--- config.mk ---
export PLATFORM = ihp-sg13g2
export DESIGN_NAME = hazard_unit_mc
export DESIGN_NICKNAME = d
export VERILOG_FILES = /design/src/rtl/hazard_pkg.sv /design/src/rtl/fwd_select.sv /design/src/rtl/hazard_unit_mc.sv
export SDC_FILE = /design/constraint.sdc
export NUM_CORES = 1
export LEC_CHECK = 0
export ABC_AREA = 1
export BUFFER_PORTS_ARGS = -buffer_cell sg13g2_buf_2
export CORE_AREA = 20 20 83 86
export DETAILED_ROUTE_END_ITERATION = 16
export DIE_AREA = 0 0 103 106
export GPL_TIMING_DRIVEN = 0
export MAX_ROUTING_LAYER = Metal4
export PLACE_DENSITY = 0.65
export SLEW_MARGIN = 0
export SYNTH_ARGS = -nofsm -noshare
export SYNTH_HDL_FRONTEND = slang
export SYNTH_SLANG_ARGS = --single-unit
--- constraint.sdc ---
create_clock -name clk -period 0.8 [get_ports clk]
set_input_delay 0.08 -clock clk [delete_from_list [all_inputs] [get_ports clk]]
set_output_delay 0.08 -clock clk [all_outputs]
set_load 0.005 [all_outputs]
--- src/rtl/hazard_pkg.sv ---
// Shared encodings for the pipeline hazard unit: forward-mux selects and FSM states.
package hazard_pkg;

  localparam logic [1:0] FWD_REG = 2'b00;
  localparam logic [1:0] FWD_W   = 2'b01;
  localparam logic [1:0] FWD_M   = 2'b10;

  typedef enum logic {
    StIdle    = 1'b0,
    StMemWait = 1'b1
  } state_t;

endpackage

--- src/rtl/fwd_select.sv ---
// One E-stage source operand's forward select: M ALU result beats W result beats regfile.
module fwd_select
  import hazard_pkg::*;
#(
  parameter int unsigned REG_AW = 5
) (
  input  logic [REG_AW-1:0] src,
  input  logic              RegWriteM,
  input  logic              MemReadM,
  input  logic [REG_AW-1:0] DestRegM,
  input  logic              RegWriteW,
  input  logic [REG_AW-1:0] DestRegW,
  output logic [1:0]        sel
);

  always_comb begin
    sel = FWD_REG;
    // A load in M has no data yet, so it never sources a forward.
    if (RegWriteM && !MemReadM && (DestRegM != '0) && (DestRegM == src)) begin
      sel = FWD_M;
    end else if (RegWriteW && (DestRegW != '0) && (DestRegW == src)) begin
      sel = FWD_W;
    end
  end

endmodule

--- src/rtl/hazard_unit_mc.sv ---
// 5-stage hazard unit: E forwarding, load-use stall, branch flush, multi-cycle load wait.
module hazard_unit_mc
  import hazard_pkg::*;
#(
  parameter int unsigned REG_AW   = 5,
  parameter int unsigned NUM_SRC  = 2,
  parameter int unsigned LOAD_LAT = 0
) (
  input  logic                      clk,
  input  logic                      rst,
  input  logic                      RegWriteE,
  input  logic                      MemReadE,
  input  logic [REG_AW-1:0]         DestRegE,
  input  logic                      RegWriteM,
  input  logic                      MemReadM,
  input  logic [REG_AW-1:0]         DestRegM,
  input  logic                      RegWriteW,
  input  logic [REG_AW-1:0]         DestRegW,
  input  logic [NUM_SRC*REG_AW-1:0] SourceRegs_D,
  input  logic [NUM_SRC*REG_AW-1:0] SourceRegs_E,
  input  logic                      PCSrcE,
  output logic [NUM_SRC*2-1:0]      Forward_E,
  output logic                      StallF,
  output logic                      StallD,
  output logic                      StallE,
  output logic                      StallM,
  output logic                      FlushD,
  output logic                      FlushE,
  output logic                      FlushW,
  output logic                      busy
);

  localparam int unsigned CntW = (LOAD_LAT > 0) ? $clog2(LOAD_LAT + 1) : 1;
  localparam logic [CntW-1:0] CntInit = CntW'((LOAD_LAT > 0) ? LOAD_LAT - 1 : 0);

  logic [NUM_SRC*2-1:0] fwd;
  logic [NUM_SRC-1:0]   lu_vec;
  logic                 lu;

  for (genvar i = 0; i < NUM_SRC; i++) begin : g_src
    fwd_select #(
      .REG_AW(REG_AW)
    ) u_fwd (
      .src      (SourceRegs_E[i*REG_AW +: REG_AW]),
      .RegWriteM(RegWriteM),
      .MemReadM (MemReadM),
      .DestRegM (DestRegM),
      .RegWriteW(RegWriteW),
      .DestRegW (DestRegW),
      .sel      (fwd[i*2 +: 2])
    );

    assign lu_vec[i] = (DestRegE == SourceRegs_D[i*REG_AW +: REG_AW]);
  end

  assign lu = MemReadE && RegWriteE && (DestRegE != '0) && (|lu_vec);

  state_t          state_q, state_d;
  logic [CntW-1:0] cnt_q, cnt_d;
  logic            served_q, served_d;
  logic            stall_fd, stall_em, flush_d, flush_e, flush_w;

  always_comb begin
    state_d  = state_q;
    cnt_d    = cnt_q;
    served_d = served_q;
    stall_fd = 1'b0;
    stall_em = 1'b0;
    flush_d  = 1'b0;
    flush_e  = 1'b0;
    flush_w  = 1'b0;
    unique case (state_q)
      StIdle: begin
        // M advances on every idle cycle, so any earlier load's served mark expires here.
        served_d = 1'b0;
        if (PCSrcE) begin
          flush_d = 1'b1;
          flush_e = 1'b1;
        end else if (lu) begin
          stall_fd = 1'b1;
          flush_e  = 1'b1;
        end
        if (MemReadM && (LOAD_LAT > 0) && !served_q) begin
          state_d = StMemWait;
          cnt_d   = CntInit;
        end
      end
      StMemWait: begin
        stall_fd = 1'b1;
        stall_em = 1'b1;
        flush_w  = 1'b1;
        if (cnt_q == '0) begin
          state_d  = StIdle;
          served_d = 1'b1;
        end else begin
          cnt_d = cnt_q - CntW'(1);
        end
      end
      default: state_d = StIdle;
    endcase
  end

  always_ff @(posedge clk or posedge rst) begin
    if (rst) begin
      state_q  <= StIdle;
      cnt_q    <= '0;
      served_q <= 1'b0;
    end else begin
      state_q  <= state_d;
      cnt_q    <= cnt_d;
      served_q <= served_d;
    end
  end

  // Reset forces every control low immediately, not just the registered ones.
  assign Forward_E = rst ? '0 : fwd;
  assign StallF    = !rst && stall_fd;
  assign StallD    = !rst && stall_fd;
  assign StallE    = !rst && stall_em;
  assign StallM    = !rst && stall_em;
  assign FlushD    = !rst && flush_d;
  assign FlushE    = !rst && flush_e;
  assign FlushW    = !rst && flush_w;
  assign busy      = !rst && (state_q == StMemWait);

endmodule

Word-level counts from Yosys, hierarchy flattened

Cells that the tools add are included.

Add/sub/neg operators: 1
$mul: 0
Div/mod/pow operators: 0
Order comparisons: 0
Equality and inequality tests: 6
Shift-type cells: 0
Mux-type cells: 16
Bitwise gates (word level): 1
Reduce and logical (&&, ||, !) cells: 21

Operators by type and width:

| operator                                 | count |
|---|---|
| 5-bit == test                            | 6 |
| 1-bit logical AND                        | 15 |
| 5-bit nonzero test                       | 3 |
| 1-bit two-way mux                        | 12 |
| 2-bit two-way mux                        | 2 |
| 4-bit two-way mux                        | 1 |
| 1-bit logical NOT                        | 2 |
| 1-bit one-hot mux with 2 select lines    | 1 |
| 2-bit OR reduction                       | 1 |
| 1-bit NOT                                | 1 |
| 1-bit subtractor (second input constant) | 1 |

Bits in registers: 2
Latch bits: 0
Memory bits (writable): 0
Memory bits (read-only): 0
Bits of input ports: 43
Output and inout port bits: 12
Word-level logic and storage cells: 47
Memories: 0

Depth between registers and ports, before layout

Gate-level depths: netlist of run 1.

Depth in word-level cells: 7
Mapped depth: 8
Gate-level depth less buffers: 7

Cells and area by module

From an unflattened synthesis of run 1, not the netlist that was laid out.

Cells, all modules: 123
Area, all modules: 1161.2 µm²

Modules (own cells, without submodules):

| module         | times used | cells each | area each (µm²) | seq. area each (µm²) |
|---|---|---|---|---|
| fwd_select     | 2          | 34         | 330.2           | 0.0 |
| hazard_unit_mc | 1          | 55         | 500.8           | 0.0 |

Least setup slack after synthesis of run 1

No wires, ideal clock.

Path type: input to output
From: input port DestRegE[2]
To: output port StallF
Arrival time: 0.562 ns
Data required time: 0.720 ns
Slack: 0.158 ns
Stages: 6
Path buffers: 1
Cells stage by stage: xor2_1 > nor2_1 > nor2b_1 > nor2_1 > nor3_2 > buf_1

Cells in the longest elaborated chain, start to end: 7
Elaborated cells between the ends (all ways): 10
Those cells by class: eq/ne (2); mux (3); reduce/logical (5)

Ends and longest elaborated chain:

| element                                                 | line                                       | text |
|---|---|---|
| start: declaration                                      | hazard_unit_mc.sv:13                       | `input logic [REG_AW-1:0] DestRegE,` |
| 5-bit == test or 5-bit nonzero test (tied branches)     | hazard_unit_mc.sv:53, hazard_unit_mc.sv:56 |  |
| 2-bit OR reduction or 1-bit logical AND (tied branches) | hazard_unit_mc.sv:56                       | `assign lu = MemReadE && RegWriteE && (DestRegE != '0) && (\|lu_vec);` |
| 1-bit logical AND (*)                                   | hazard_unit_mc.sv:56                       |  |
| 1-bit two-way mux (*)                                   | hazard_unit_mc.sv:79                       | `end else if (lu) begin` |
| 1-bit two-way mux (*)                                   | hazard_unit_mc.sv:76                       | `if (PCSrcE) begin` |
| 1-bit one-hot mux with 2 select lines (*)               | hazard_unit_mc.sv:72                       | `unique case (state_q)` |
| 1-bit logical AND (*)                                   | --                                         |  |
| end: declaration                                        | hazard_unit_mc.sv:23                       | `output logic StallF,` |

Mark *: on every way between the ends. The rest lies on a longest branch, timed or not.

Worst setup path in the final report of run 1

From: input port DestRegE[3]
To: output port StallF

Cells in the longest elaborated chain, start to end: 7
Elaborated cells between the ends (all ways): 10
Those cells by class: eq/ne (2); mux (3); reduce/logical (5)

Ends and longest elaborated chain:

| element                                                 | line                                       | text |
|---|---|---|
| 5-bit == test or 5-bit nonzero test (tied branches)     | hazard_unit_mc.sv:53, hazard_unit_mc.sv:56 |  |
| 2-bit OR reduction or 1-bit logical AND (tied branches) | hazard_unit_mc.sv:56                       |  |
| 1-bit logical AND (*)                                   | hazard_unit_mc.sv:56                       |  |
| 1-bit two-way mux (*)                                   | hazard_unit_mc.sv:79                       |  |
| 1-bit two-way mux (*)                                   | hazard_unit_mc.sv:76                       |  |
| 1-bit one-hot mux with 2 select lines (*)               | hazard_unit_mc.sv:72                       |  |
| 1-bit logical AND (*)                                   | hazard_unit_mc.sv:117                      | `assign StallF = !rst && stall_fd;` |

Marked as above.

==> flow_summary.json, run 1 <==
{
  "outcome": "finished with violations",
  "violations": "negative setup slack",
  "numPortBuffers": 50,
  "die_h_microns": 106,
  "crit_path_end": "StallF",
  "synthCells": 103,
  "max_cap_violations": 0,
  "seq_area_sq_um": 0,
  "yosys.area.top_type": "xnor2_1",
  "grt_util_metal4": 0,
  "cp_slowest_cell": "nor3_2",
  "post-place-cells": 156,
  "power.total_w": 0.000307,
  "dpl-instance-area_sq_mm": 0.00148,
  "fin_nets": 206,
  "synth_area_sq_um": 1000,
  "grt_pass1_wl_microns": 5080,
  "period_needed_ps": 810,
  "hold_start": "PCSrcE",
  "dp_worst_setup_slack_ps": -57.4,
  "startpoint_type": "input pin",
  "grt.metal2_usage": 0.0869,
  "p_leak_nw": 141,
  "synth.top_cell.area_share": 0.203,
  "path_class": "input pin to output port",
  "fill_cells": 252,
  "wl_microns": 3510,
  "crit_arrival_ps": 730,
  "drc_errors": 0,
  "insertedDiodeCount": 0,
  "io_pins": 55,
  "core-area_sq_mm": 0.00377,
  "die_area_sq_mm": 0.0109,
  "crit_fanout": 5,
  "required_ps": 720,
  "p_int_w": 0.000178,
  "p_seq_w": 0,
  "synth.distinct_cells": 16,
  "hold_path_class": "input pin to output port",
  "period_share": 1.01,
  "rsz0062_at_grt": "true",
  "n_sequential_cell": 0,
  "syn_to_final_growth_pct": 68.2,
  "hold_buffers": 0,
  "globalplace.congestion": 0.752,
  "grt_usage": 0.0581,
  "hold_violations": 0,
  "slowest_delay_ps": 100,
  "grt_overflow": 0,
  "wl_per_cell_microns": 21.8,
  "n_clock_buffer": 0,
  "use_metal3": 0.0790,
  "ant_nets": 0,
  "peakVddDrop_v": 0.00101,
  "finalWorstSetupSlack_ps": -9.55,
  "netlist_top_cells_area": "xnor2_1 (20%), xor2_1 (19%), nand2_1 (12%)",
  "cp-startpoint": "DestRegE[3]",
  "ys_seq_area_frac": 0,
  "dr.pass1.iters": 4,
  "power.density_mw_per_mm2": 183,
  "slew_violations": 0,
  "cp-end-kind": "output port",
  "drive_gt1_frac": 0.404,
  "yosysWarnings": 1,
  "setup_viol": 2,
  "final_cells": 161,
  "max_freq_mhz": 1240,
  "initial_utilization": 0.265,
  "busiest_layer": "Metal2",
  "p_sw_frac": 0.420,
  "drv_fanout": 0,
  "tightest_slew_ps": 149,
  "viasPerCell": 4.76,
  "dr_total_vias": 767,
  "power_top_consumer": "combinational logic",
  "drtIter0Drc": 17,
  "crit_chain": "buf_16, xnor2_1, buf_1, nand3_1, nor2b_1, nor2_2, nor3_2, buf_2",
  "seqPwrFrac": 0,
  "slew_headroom": 0.940,
  "grt_pass1_vias": 801,
  "grt_max_degree": 6,
  "comb_power_share": 1.000,
  "pg_comb_w": 0.000307,
  "synth_area_per_cell_sq_um": 9.71,
  "antenna_found_initial": 0,
  "power_switching_w": 0.000129,
  "dp_hpwl_microns": 3180,
  "fp.dieW_microns": 103,
  "tap_cells": 0,
  "fin_hold_ws_ps": 333,
  "rows": 16,
  "stdcell_area_sq_mm": 0.00168
}
-- layout make-up --
class              instances  area (sq um)  share of cell area
inverters                  9          56.2              0.0334
plain buffers              4          29.0              0.0173
tie cells                  4          29.0              0.0173
multi-input cells         88           954               0.567
repair buffers            56           613               0.365
-- cells by family after synthesis --
family / after synthesis / share of synthesized area
compound gates: 5 / 0.0454
xor+xnor: 27 / 0.392
buf+inv: 14 / 0.0853
other cells: 1 / 0.00726
simple gates: 56 / 0.470
-- routing by layer --
metal	part of all wire	routed length (microns)
Metal5	0	0
Metal3	0.53	1870
Metal4	0.0060	21
Metal2	0.46	1620
-- worst max-delay path: cells and delay by family --
family	cells	cell delay [ps]
and+or+nand+nor	4	320
buffers and inverters	3	250
xor gates and xnor gates	1	80
-- power groups by stage --
stage                     registers (W)  clock network, W  logic (W)
after floorplan                       0                 0   0.000128
after global placement                0                 0   0.000245
after global routing                  0                 0   0.000333
after detailed placement              0                 0   0.000250
after CTS                             0                 0   0.000260
-- placed cells by master, fill, tap and decap left out, drive strengths merged --
cell    Yosys  final
buf         5     60
nand2      17     17
xnor2      14     14
nor2       14     14
xor2       13     13
inv         9      9
nor3        7      7
nand3       6      6
nand2b      5      5
tielo       1      4
nor2b       4      4
a21oi       3      3
o21ai       2      2
and3        2      2
nand3b      1      1
-- cells in the mapped netlist --
cell / instances
o21ai_1: 2
xor2_1: 13
nor2_1: 14
and3_1: 2
buf_1: 5
nand3b_1: 1
nand2b_1: 5
tielo: 1
a21oi_1: 3
xnor2_1: 14
nor2b_1: 4
inv_1: 9
nand2_1: 17
nor3_1: 6
nor3_2: 1
nand3_1: 6
-- worst min path at each step --
stage                   endpoint  slack [ps]  cells after the start
detailed placement  Forward_E[3]         340                      3
global placement          StallD         340                      3
floorplan                 StallD         190                      1
finish                    StallD         330                      3
CTS                 Forward_E[3]         340                      3
global route              StallF         340                      3
-- through the flow --
| stage | setup TNS, ps | utilization |
|---|---|---|
| floorplan | 0 | - |
| global placement | -45.3 | 0.391 |
| detailed placement | -59.5 | 0.391 |
| CTS | -14.7 | 0.398 |
| global route | -137 | 0.446 |
| finish | -18.4 | 0.446 |
-- what timing repair did --
item	CTS	global route
pin swaps	5	13
endpoints found under the setup margin	2	7
endpoints found under the hold margin	0	0
setup buffers	3	3
resized for setup	3	21
(Power assumes the default switching activity.)
==> run 2, diff against run 1 <==
GPL_TIMING_DRIVEN = default   (was 0)
==> run 2 against run 1 <==
Compared with the run above:
- the flow now finishes without violations
- hold slack barely moved
- clock-buffer cell count stayed put
- via count is 2.1% lower
- sequential share of layout area is the same
- critical path type unchanged
- largest power group unchanged
- highest routed layer unchanged
==> flow_summary.json, run 2 (synthesized netlist as in run 1, its figures left out) <==
{
  "tap_cells": 0,
  "seq_area_sq_um": 0,
  "die_h_microns": 106,
  "p_int_w": 0.000193,
  "drive_gt1_frac": 0.418,
  "hold_path_class": "input pin to output port",
  "wl_microns": 3810,
  "n_sequential_cell": 0,
  "grt_usage": 0.0597,
  "hold_start": "PCSrcE",
  "layout_commonest_cell": "buf_2",
  "crit_arrival_ps": 720,
  "period_needed_ps": 795,
  "die_area_sq_mm": 0.0109,
  "comb_power_share": 1.000,
  "grt_max_degree": 6,
  "power_switching_w": 0.000130,
  "globalplace.congestion": 0.765,
  "finalWorstSetupSlack_ps": 4.89,
  "holdPathStages": 3,
  "max_freq_mhz": 1260,
  "dr.pass1.iters": 4,
  "startpoint_type": "input pin",
  "p_seq_w": 0,
  "grt_util_metal4": 0,
  "syn_to_final_growth_pct": 72.8,
  "fill_cells": 245,
  "period_share": 0.994,
  "min_to": "StallF",
  "p_leak_nw": 142,
  "drv_fanout": 0,
  "use_metal3": 0.0734,
  "fin_hold_ws_ps": 333,
  "rows": 16,
  "outcome": "finished, final reports clean",
  "fin_nets": 198,
  "ant_nets": 0,
  "numPortBuffers": 50,
  "tightest_slew_ps": 138,
  "hold_violations": 0,
  "drc_errors": 0,
  "cp-end-kind": "output port",
  "required_ps": 720,
  "mostFrequentLayoutCells": "buf_2 (39), nand2_1 (16), xnor2_1 (14)",
  "grt.metal2_usage": 0.100,
  "grt_pass1_wl_microns": 5150,
  "slew_headroom": 0.945,
  "n_clock_buffer": 0,
  "pg_comb_w": 0.000323,
  "antenna_found_initial": 0,
  "final_core_util": 0.458,
  "drtIter0Drc": 38,
  "viasPerCell": 4.91,
  "core-area_sq_mm": 0.00377,
  "io_pins": 55,
  "initial_utilization": 0.265,
  "stdcell_area_sq_mm": 0.00173,
  "dp_worst_setup_slack_ps": -0.437,
  "power.density_mw_per_mm2": 187,
  "dpl-instance-area_sq_mm": 0.00145,
  "insertedDiodeCount": 0,
  "dp_hpwl_microns": 3270,
  "crit_fanout": 2,
  "fp.dieW_microns": 103,
  "peakVddDrop_v": 0.00238,
  "p_sw_frac": 0.403,
  "power.total_w": 0.000323,
  "grt_overflow": 0,
  "rsz0062_at_grt": "true",
  "wl_per_cell_microns": 24.9,
  "path_class": "input pin to output port",
  "busiest_layer": "Metal2",
  "max_cap_violations": 0,
  "grt_pass1_vias": 809,
  "slew_violations": 0,
  "power_top_consumer": "combinational logic",
  "hold_buffers": 0,
  "dr_total_vias": 751,
  "setup_viol": 0,
  "seqPwrFrac": 0
}
==> run 2: cell count changes in the layout (fill, tap and decap cells not counted) <==
cell and change:
buf_1 -8, buf_2 -6, buf_8 +5, nand2_1 +2
nand2_2 -2, a21oi_1 -1, a21oi_2 +1, buf_16 +1
nor2_1 -1, nor2_2 +1, nor3_1 +1, nor3_2 -1
==> run 2: area by class of cell <==
| type | instances | area [sq um] | area share |
|---|---|---|---|
| Inverter | 9 | 56.2 | 0.0326 |
| Tie cell | 4 | 29.0 | 0.0168 |
| Timing Repair Buffer | 52 | 693 | 0.401 |
| Multi-Input combinational cell | 88 | 949 | 0.549 |
==> run 2: worst max path at each step <==
stage	from	to	slack, ps	cells after the start
finish	SourceRegs_D[1]	StallD	5	7
global route	SourceRegs_D[1]	StallD	-50	7
CTS	DestRegE[0]	StallD	6	7
detailed placement	DestRegE[3]	StallD	-0.4	7
global placement	DestRegE[3]	FlushE	30	9
floorplan	DestRegE[2]	StallF	160	6
==> run 2: routing by layer <==
| layer | up-vias | routed length, microns | part of all wire |
|---|---|---|---|
| Metal3 | 21 | 1790 | 0.47 |
| Metal5 | - | 0 | 0 |
| Metal1 | 412 | - | - |
| Metal4 | 0 | 107 | 0.028 |
| Metal2 | 318 | 1910 | 0.50 |
==> run 2: worst max-delay path: stages <==
cell	delay, ps
buf_2	70
xnor2_1	120
nand3_1	120
nor2b_2	70
nor2_2	50
nor3_2	110
buf_2	110
==> run 2: repair_timing <==
| item | CTS | global route |
|---|---|---|
| endpoints found under the setup margin | 2 | 7 |
| hold endpoints to repair | 0 | 0 |
| resized for setup | 0 | 30 |
| pin swaps | 1 | 16 |
| setup buffers | 0 | 0 |
==> run 2: through the flow <==
stage,std cells,setup TNS [ps]
detailed placement,153,-0.437
finish,153,0
global placement,153,0
CTS,153,0
global route,153,-108
floorplan,106,0
==> run 2: power groups by stage <==
stage          Combinational, W  Sequential [W]  Clock, W
3_3_place_gp           0.000244               0         0
4_1_cts                0.000253               0         0
2_1_floorplan          0.000128               0         0
3_5_place_dp           0.000251               0         0
5_1_grt                0.000346               0         0
